File: config.mk
export PLATFORM = ihp-sg13g2
export DESIGN_NAME = arb_rr4_flat
export DESIGN_NICKNAME = d
export VERILOG_FILES = /design/src/rtl/arb_rr4_if.sv /design/src/rtl/arb_rr4.sv /design/src/flat_wrapper.sv
export SDC_FILE = /design/constraint.sdc
export NUM_CORES = 1
export LEC_CHECK = 0
export ABC_AREA = 0
export ABC_CLOCK_PERIOD_IN_PS = 1200
export BUFFER_PORTS_ARGS = -buffer_cell sg13g2_buf_2
export CELL_PAD_IN_SITES_DETAIL_PLACEMENT = 1
export CELL_PAD_IN_SITES_GLOBAL_PLACEMENT = 1
export CORE_AREA = 17 17 80 83
export CTS_CLUSTER_DIAMETER = 30
export CTS_CLUSTER_SIZE = 5
export DETAILED_ROUTE_END_ITERATION = 10
export DIE_AREA = 0 0 97 100
export GPL_ROUTABILITY_DRIVEN = 1
export GPL_TIMING_DRIVEN = 0
export PLACE_DENSITY = 0.64
export RECOVER_POWER = 50
export SYNTH_ARGS = -nofsm -noshare
export SYNTH_HDL_FRONTEND = slang
export SYNTH_SLANG_ARGS = --single-unit
File: constraint.sdc
create_clock -name clk -period 1.2 [get_ports clk]
set_clock_uncertainty 0.1 [all_clocks]
set_input_delay 0.24 -clock clk [delete_from_list [all_inputs] [get_ports clk]]
set_output_delay 0.24 -clock clk [all_outputs]
set_load 0.01 [all_outputs]
File: src/rtl/arb_rr4_if.sv
// rtl/arb_rr4_if.sv - request/grant bundle between requesters and the arb_rr4 arbiter
interface arb_rr4_if;
    logic       en;
    logic [3:0] req;
    logic [3:0] gnt;
    logic [1:0] gnt_id;
    logic       busy;
    logic       timeout;

    modport master (
        output en,
        output req,
        input  gnt,
        input  gnt_id,
        input  busy,
        input  timeout
    );

    modport slave (
        input  en,
        input  req,
        output gnt,
        output gnt_id,
        output busy,
        output timeout
    );
endinterface

File: src/rtl/arb_rr4.sv
// rtl/arb_rr4.sv - four-requester round-robin arbiter, optional grant timeout under ARB_RR4_TIMEOUT_EN
module arb_rr4 #(
    parameter int MAX_HOLD = 16
) (
    input  logic      clk,
    input  logic      rst_n,
    arb_rr4_if.slave  bus
);

    typedef enum logic {S_IDLE, S_BUSY} state_t;

    state_t     r_state, w_state_nxt;
    logic [1:0] r_ptr, w_ptr_nxt;
    logic [3:0] r_gnt, w_gnt_nxt;
    logic [1:0] r_gnt_id, w_gnt_id_nxt;
    logic       r_busy, w_busy_nxt;
    logic       w_timeout_nxt;

    logic       w_found;
    logic [1:0] w_win;
    logic [1:0] w_idx;

`ifdef ARB_RR4_TIMEOUT_EN
    localparam logic [7:0] HOLD_LAST = 8'(MAX_HOLD - 1);
    logic [7:0] r_hold_cnt;
    logic       r_timeout;
`else
    logic [7:0] w_unused_max_hold;
    assign w_unused_max_hold = 8'(MAX_HOLD);
`endif

    // Rotating priority search: first set request starting at ptr, wrapping mod 4
    always_comb begin
        w_found = 1'b0;
        w_win   = r_ptr;
        w_idx   = r_ptr;
        for (int k = 0; k < 4; k++) begin
            w_idx = r_ptr + 2'(k);
            if (!w_found && bus.req[w_idx]) begin
                w_found = 1'b1;
                w_win   = w_idx;
            end
        end
    end

    // Next-state and next-output logic for the IDLE/BUSY grant FSM
    always_comb begin
        w_state_nxt   = r_state;
        w_ptr_nxt     = r_ptr;
        w_gnt_nxt     = r_gnt;
        w_gnt_id_nxt  = r_gnt_id;
        w_busy_nxt    = r_busy;
        w_timeout_nxt = 1'b0;
        case (r_state)
            S_IDLE: begin
                w_gnt_nxt    = 4'b0000;
                w_gnt_id_nxt = 2'd0;
                w_busy_nxt   = 1'b0;
                if (bus.en && w_found) begin
                    w_gnt_nxt    = 4'b0001 << w_win;
                    w_gnt_id_nxt = w_win;
                    w_busy_nxt   = 1'b1;
                    w_state_nxt  = S_BUSY;
                end
            end
            S_BUSY: begin
                // A release wins over a coincident timeout threshold
                if (!bus.req[r_gnt_id]) begin
                    w_gnt_nxt    = 4'b0000;
                    w_gnt_id_nxt = 2'd0;
                    w_busy_nxt   = 1'b0;
                    w_ptr_nxt    = r_gnt_id + 2'd1;
                    w_state_nxt  = S_IDLE;
                end
`ifdef ARB_RR4_TIMEOUT_EN
                else if (r_hold_cnt == HOLD_LAST) begin
                    w_gnt_nxt     = 4'b0000;
                    w_gnt_id_nxt  = 2'd0;
                    w_busy_nxt    = 1'b0;
                    w_ptr_nxt     = r_gnt_id + 2'd1;
                    w_timeout_nxt = 1'b1;
                    w_state_nxt   = S_IDLE;
                end
`endif
            end
            default: w_state_nxt = S_IDLE;
        endcase
    end

    // State, pointer and registered outputs
    always_ff @(posedge clk) begin
        if (!rst_n) begin
            r_state  <= S_IDLE;
            r_ptr    <= 2'd0;
            r_gnt    <= 4'b0000;
            r_gnt_id <= 2'd0;
            r_busy   <= 1'b0;
        end else begin
            r_state  <= w_state_nxt;
            r_ptr    <= w_ptr_nxt;
            r_gnt    <= w_gnt_nxt;
            r_gnt_id <= w_gnt_id_nxt;
            r_busy   <= w_busy_nxt;
        end
    end

`ifdef ARB_RR4_TIMEOUT_EN
    // Hold counter runs only while a grant is active; timeout is a one-cycle pulse
    always_ff @(posedge clk) begin
        if (!rst_n) begin
            r_hold_cnt <= 8'd0;
            r_timeout  <= 1'b0;
        end else begin
            r_hold_cnt <= (r_state == S_BUSY) ? r_hold_cnt + 8'd1 : 8'd0;
            r_timeout  <= w_timeout_nxt;
        end
    end
    assign bus.timeout = r_timeout;
`else
    assign bus.timeout = w_timeout_nxt & 1'b0;
`endif

    assign bus.gnt    = r_gnt;
    assign bus.gnt_id = r_gnt_id;
    assign bus.busy   = r_busy;

endmodule

File: src/flat_wrapper.sv
// flat-port wrapper written by rule: the top's interface ports become plain ports
module arb_rr4_flat 
#(
    parameter int MAX_HOLD = 16
)
  (clk, rst_n, bus_en, bus_req, bus_gnt, bus_gnt_id, bus_busy, bus_timeout);
  arb_rr4_if bus_i ();
  input  logic clk;
  input  logic rst_n;
  input wire logic [$bits(bus_i.en)-1:0] bus_en;
  input wire logic [$bits(bus_i.req)-1:0] bus_req;
  output wire logic [$bits(bus_i.gnt)-1:0] bus_gnt;
  output wire logic [$bits(bus_i.gnt_id)-1:0] bus_gnt_id;
  output wire logic [$bits(bus_i.busy)-1:0] bus_busy;
  output wire logic [$bits(bus_i.timeout)-1:0] bus_timeout;
  assign bus_i.en = bus_en;
  assign bus_i.req = bus_req;
  assign bus_gnt = bus_i.gnt;
  assign bus_gnt_id = bus_i.gnt_id;
  assign bus_busy = bus_i.busy;
  assign bus_timeout = bus_i.timeout;
  arb_rr4 #(.MAX_HOLD(MAX_HOLD)) u_core (.clk(clk), .rst_n(rst_n), .bus(bus_i));
endmodule
==> results of run 1 <==
-- synthesized netlist by cell type (all sizes together) --
library cell  instances
nor2b                 3
mux4                  1
nand2                 6
and2                  4
buf                   2
nand3                 3
inv                   4
nor4                  1
nor2                  6
a21o                  2
tiehi                 1
a22oi                 1
xor2                  1
nand2b                3
nand3b                1
dfrbpq               10
a21oi                 5
o21ai                 5
or2                   1
nand4                 2
or3                   1
tielo                 1
nor3                  2
-- registers in the layout (all words and copies together) (netlist names) --
signal and count:
u_core.bus.gnt 4, u_core.bus.gnt_id 2, u_core.r_ptr 2, u_core.bus.busy 1, u_core.r_state 1
-- critical path: cells and delay by family (launching register included) --
kind	cells	cell delay (ns)
compound gates	1	0.04
buf+inv	1	0.11
flops	1	0.26
mux	1	0.27
simple gates	3	0.21
-- logic make-up after synthesis --
family	Yosys count	synth area share, %
xor gates and xnor gates	1	1.40
other	2	1.40
muxes	1	3.68
buffers and inverters	6	3.68
DFF	10	47.4
AOI/OAI and AO/OA	13	12.3
and+or+nand+nor	33	30.2
-- metrics by stage --
stage | TNS (ns) | instance area (µm²) | utilization, % | hold slack [ns] | total power, µW
6_report | 0 | 1240 | 32.9 | 0.146 | 680
3_5_place_dp | -0.177 | 1220 | 32.3 | 0.192 | 571
2_1_floorplan | 0 | 1100 | - | 0.197 | 538
3_3_place_gp | -0.171 | 1220 | 32.3 | 0.186 | 569
5_1_grt | -0.00379 | 1240 | 32.9 | 0.138 | 714
4_1_cts | 0 | 1240 | 33.0 | 0.138 | 690
-- power breakdown --
group | total (µW) | switching [µW] | internal, µW
clock network | 117 | 67.5 | 49.7
logic | 84.4 | 47.2 | 37.2
registers | 479 | 9.24 | 469
total | 680 | 124 | 556
-- what timing repair did --
item                                    CTS  global route
gates resized for setup                   0             0
hold endpoints to repair                  0             0
endpoints found under the setup margin    0             3
setup buffers                             0             1
-- final cells by class --
type	count	share of cell area, %
plain buffers	2	1.32
inverters	4	1.75
flip-flops and latches	10	39.5
tie cells	11	6.43
repair buffers	14	9.21
clock buffers	3	2.19
multi-input cells	48	39.6
-- how the worst max path moves through the flow --
stage | end | slack [ns] | depth (start not counted)
final | u_core.bus.gnt[1] | 0.1 | 6
after global routing | u_core.bus.gnt[1] | -0.004 | 6
after CTS | u_core.bus.gnt[1] | 0.08 | 5
after detailed placement | u_core.bus.gnt[1] | -0.09 | 6
after global placement | u_core.bus.gnt[1] | -0.09 | 6
after floorplan | u_core.bus.gnt[1] | 0.16 | 6
-- metal layers --
layer,track usage (%),vias to the layer above,routed length [µm]
Metal1,-,273,-
Metal2,9.32,227,1090
Metal3,4.98,6,900
Metal4,0,0,34
Metal5,0,-,0
==> summary.txt, run 1 <==
STA
  – Final period utilization: 91.8%
  – Post-route minimum period: 1.10 ns
  – Slew HR: 91.6%
  – Peak Freq: 908 MHz
  – Post-route setup slack: 0.0987 ns
  – Worst slew pin tran: 0.210 ns
  – Fin. Hold Viols: 0
  – Final setup fails: 0
  – Max-fanout violation count: 0
  – Slew Limit Fails: 0

Place
  – Port bufs: 13
  – Post-DP HPWL: 1580 µm
  – GPL Wtd Cong: 0.455
  – Placed cells: 88
  – Pre-CTS WS: -0.0908 ns

Final layout
  – FF+latch area: 490 µm²
  – Nets: 101
  – Fill count: 291
  – Fraction of layout cells with a size suffix above 1: 16.3%
  – ANT cells: 0
  – Commonest non-fill, non-tap cell in the layout: buf_2
  – Area Overhead vs Synth: 20.0%
  – Most frequent cells in the layout: buf_2, dfrbpq_1, tiehi
  – Number of standard cells in the final layout excluding fillers: 92
  – Footprint of the multi-input gates: 492 µm²

Critical path
  – Nature of the critical path endpoint: flip-flop
  – FF-to-FF End: u_core.bus.gnt[1]
  – WP data arrival: 1.05 ns
  – Reg2reg start: u_core.bus.gnt_id[0]
  – CP peak stage delay: 0.27 ns
  – Reg2Reg Setup Slack: 0.1 ns
  – Crit path launch: u_core.bus.gnt_id[0]
  – Crit Path Class: reg -> reg
  – CP required: 1.15 ns
  – Reg2reg path depth: 6
  – Startpoint class of the critical path: flip-flop
  – Slowest cell on the critical path: mux4_1
  – CP most frequent cell: and2_1
  – Critical-path cell list: mux4_1, and2_1, buf_2, nand2_1, o21ai_1, and2_1
  – Crit Path Max Fanout: 8

Floorplan
  – Io pins: 15
  – Die width: 97 µm
  – Site row count: 16
  – Starting Density: 27.4%
  – Die Area: 9700 µm²
  – CORE AREA: 3770 µm²
  – Tap Count: 0
  – Die Y: 100 µm

GRT
  – Initial antenna violation count: 0
  – Vias in the first global route: 561
  – Global-route wire length before repair: 3460 µm
  – GRT Residual Overflow: 0
  – Pin count of the biggest net entering global routing: 9
  – GRT Total Usage: 3.41%

Routing
  – Detail Route Antenna Nets: 0
  – Number of iterations in the first detailed-routing pass: 3
  – Residual DRC: 0
  – Vias/cell: 5.50
  – WL final: 2030 µm
  – Starting DRT DRC Count: 82
  – Wire per inst: 22.0 µm
  – Total number of vias: 506

Clock tree
  – Hold_buf cts: 0
  – CTS root buf: buf_2
  – Clock Latency Late Sink: 0.16 ns
  – TritonCTS clock tree: built
  – Worst-path clk slew: 0.06 ns
  – Clock sinks: 10
  – Max clock buf depth: 2
  – CTS Buf Count: 3
  – H-tree depth: 1

Synthesis
  – Synth top area share: 47.4%
  – Seq/Total Area, Yosys: 47.4%
  – Synthesized cell area: 1030 µm²
  – Cell accounting for the most synthesized area: dfrbpq_1
  – Ys Warns: 1
  – Syn avg cell area: 15.7 µm²
  – Cells after Synth: 66
  – Synth area leaders: dfrbpq_1, a21oi_1, o21ai_1
  – Yosys reg bits: 10
  – Post-synthesis cell type count: 25

Outcome
  – Outcome: finished, final reports clean

Power
  – Leak Pwr: 0.151 µW
  – Pwr/cell area: 548 nW/µm²
  – VDD IR max: 0.00230 V

Hold path
  – Hold path depth: 3
  – Hold worst-path end: u_core.r_state
  – Worst hold path startpoint: rst_n
  – Worst Hold Class: in -> reg

Flow run
  – MaxCap Viol Count: 0
(Power assumes the default switching activity.)
==> inputs of run 2 (changes only) <==
CELL_PAD_IN_SITES_DETAIL_PLACEMENT = 2   (was 1)
CELL_PAD_IN_SITES_GLOBAL_PLACEMENT = 2   (was 1)
PLACE_DENSITY = 0.74   (was 0.64)
==> run 2 against run 1 <==
  * Critical path depth down 1
  * Cell count unchanged
  * Clock-buffer cell count unchanged
  * Sequential share of layout area up 0.088 points
  * Critical path type unchanged
  * Critical endpoint is now u_core.bus.gnt[3]
  * Highest routed layer unchanged
==> summary.txt, run 2 (synthesis gave the netlist of run 1 again) <==
Outcome
  – Outcome: finished, final reports clean

Final layout
  – Nets: 101 (unchanged)
  – Fraction of layout cells with a size suffix above 1: 17.4% (+1.1 points)
  – Area Overhead vs Synth: 20.2%
  – Most frequent cells in the layout: buf_2, tiehi, dfrbpq_1
  – Number of standard cells in the final layout excluding fillers: 92 (unchanged)
  – Fill count: 284 (-2.4%)
  – Commonest non-fill, non-tap cell in the layout: buf_2
  – FF+latch area: 492 µm² (+0.37%)
  – Footprint of the multi-input gates: 492 µm² (unchanged)
  – Max FFs per register: 4 (unchanged)
  – ANT cells: 0 (unchanged)
  – Post-layout utilization of the core: 32.9% (+0.048 points)

STA
  – Worst slew pin tran: 0.222 ns (+0.0119 ns)
  – Slew HR: 91.1% (-0.47 points)
  – Final setup fails: 0 (unchanged)
  – Peak Freq: 882 MHz (-2.9%)
  – Post-route minimum period: 1.13 ns (+0.0331 ns)
  – Final period utilization: 94.5% (+2.8 points)
  – Fin Hold WS: 0.145 ns (-0.00130 ns)
  – Max-fanout violation count: 0 (unchanged)
  – Slew Limit Fails: 0 (unchanged)
  – Fin. Hold Viols: 0 (unchanged)

Power
  – VDD IR max: 0.00203 V (-12%)
  – Clk pwr share: 18.2% (+1.0 points)
  – Logic pwr share: 12.5% (about the same)
  – Leak Pwr: 0.156 µW (+3.8%)
  – P_int: 556 µW (about the same)
  – Overall Power: 690 µW (+1.5%)
  – Pwr/cell area: 555 nW/µm² (+1.3%)
  – Sw power: 134 µW (+8.5%)
  – Share of total power in sequential cells: 69.2% (-1.1 points)
  – Switching share of power: 19.5% (+1.3 points)

Place
  – Placed cells: 88 (unchanged)
  – GPL Wtd Cong: 0.455 (about the same)
  – Port bufs: 13 (unchanged)
  – Post-DP HPWL: 1760 µm (+12%)

Clock tree
  – CTS Buf Count: 3 (unchanged)
  – TritonCTS clock tree: built
  – Clock sinks: 10 (unchanged)
  – Hold_buf cts: 0 (unchanged)
  – Clock Latency Late Sink: 0.16 ns (about the same)
  – Worst-path clk slew: 0.07 ns (about the same)
  – CTS root buf: buf_2
  – H-tree depth: 1 (unchanged)
  – Max clock buf depth: 2 (unchanged)

GRT
  – Vias in the first global route: 574 (+2.3%)
  – Initial antenna violation count: 0 (unchanged)
  – GRT Residual Overflow: 0 (unchanged)
  – GRT Total Usage: 3.62% (+0.21 points)
  – Pin count of the biggest net entering global routing: 9 (unchanged)
  – Global-route wire length before repair: 3630 µm (+4.8%)

Floorplan
  – Site row count: 16 (unchanged)
  – CORE AREA: 3770 µm² (unchanged)
  – Die Y: 100 µm (unchanged)
  – Tap Count: 0 (unchanged)
  – Die width: 97 µm (unchanged)
  – Die Area: 9700 µm² (unchanged)
  – Starting Density: 27.4% (unchanged)
  – Io pins: 15 (unchanged)

Routing
  – Number of iterations in the first detailed-routing pass: 4 (+1)
  – Residual DRC: 0 (unchanged)
  – Detail Route Antenna Nets: 0 (unchanged)
  – Total number of vias: 495 (-2.2%)
  – Wire per inst: 24.4 µm (+11%)
  – WL final: 2250 µm (+11%)
  – Starting DRT DRC Count: 55 (-33%)
  – Vias/cell: 5.38 (-2.2%)

Critical path
  – CP required: 1.15 ns (about the same)
  – WP data arrival: 1.09 ns (+0.04 ns)
  – Crit Path Max Fanout: 4 (-4)
  – Critical-path cell list: nor2b_1, o21ai_1, nand4_1, o21ai_1, and2_1
  – CP most frequent cell: o21ai_1
  – Startpoint class of the critical path: flip-flop
  – CP peak stage delay: 0.23 ns (-0.04 ns)
  – Nature of the critical path endpoint: flip-flop
  – Slowest cell on the critical path: dfrbpq_1
  – Reg2Reg Setup Slack: 0.07 ns (-0.03 ns)
  – Crit Path Class: reg -> reg

Flow run
  – MaxCap Viol Count: 0 (unchanged)

Hold path
  – Worst Hold Class: in -> reg
==> run 2: cell count changes in the layout (fill, tap and decap cells not counted) <==
| cell | delta |
|---|---|
| dfrbpq_1 | -1 |
| dfrbpq_2 | +1 |
==> run 2: power groups by stage <==
stage          Clock (µW)  Sequential (µW)  Combinational, µW
6_report              126              478               86.5
3_3_place_gp            0              486               83.3
4_1_cts               129              477               87.0
5_1_grt               143              478               99.4
3_5_place_dp            0              486               86.3
2_1_floorplan           0              486               51.5
==> run 2: layer usage <==
layer | routed length (µm) | part of all wire (%) | GRT usage [%] | vias to the layer above
Metal5 | 0 | 0 | 0 | -
Metal4 | 30 | 1.3 | 0 | 0
Metal2 | 1330 | 59 | 10.2 | 216
Metal1 | - | - | - | 273
Metal3 | 886 | 39 | 5.05 | 6
==> run 2: worst paths after layout <==
| check | from | endpoint | cells past startpoint |
|---|---|---|---|
| max | u_core.r_ptr[0] | u_core.bus.gnt[3] | 5 |
| min | rst_n | u_core.bus.gnt[3] | 2 |
| max reg2reg | u_core.r_ptr[0] | u_core.bus.gnt[3] | 5 |
| min reg2reg | u_core.bus.gnt[2] | u_core.bus.gnt[2] | 2 |
==> run 2: cell type report <==
| type | count | share of cell area [%] |
|---|---|---|
| Multi-Input combinational cell | 48 | 39.6 |
| Tie cell | 11 | 6.42 |
| Buffer | 2 | 1.31 |
| Inverter | 4 | 1.75 |
| Timing Repair Buffer | 14 | 9.20 |
| Clock buffer | 3 | 2.19 |
| Sequential cell | 10 | 39.6 |
==> run 2: timing repair <==
item | CTS | global route
gates resized for setup | 0 | 1
endpoints found under the setup margin | 0 | 2
setup buffers | 0 | 1
==> run 2: metrics by stage <==
stage | TNS (ns) | setup WS [ns] | area (µm²)
after floorplan | 0 | 0.164 | 1100
after global routing | -0.0284 | -0.0200 | 1240
after detailed placement | -0.214 | -0.107 | 1220
after global placement | -0.182 | -0.0940 | 1220
final | 0 | 0.0656 | 1240
after CTS | 0 | 0.0531 | 1240
==> run 2: critical path, delay by kind of cell (launching register included) <==
family	cells	cell delay [ns]
AO/OA/AOI/OAI	2	0.29
flip-flops	1	0.23
AND/OR/NAND/NOR	3	0.40
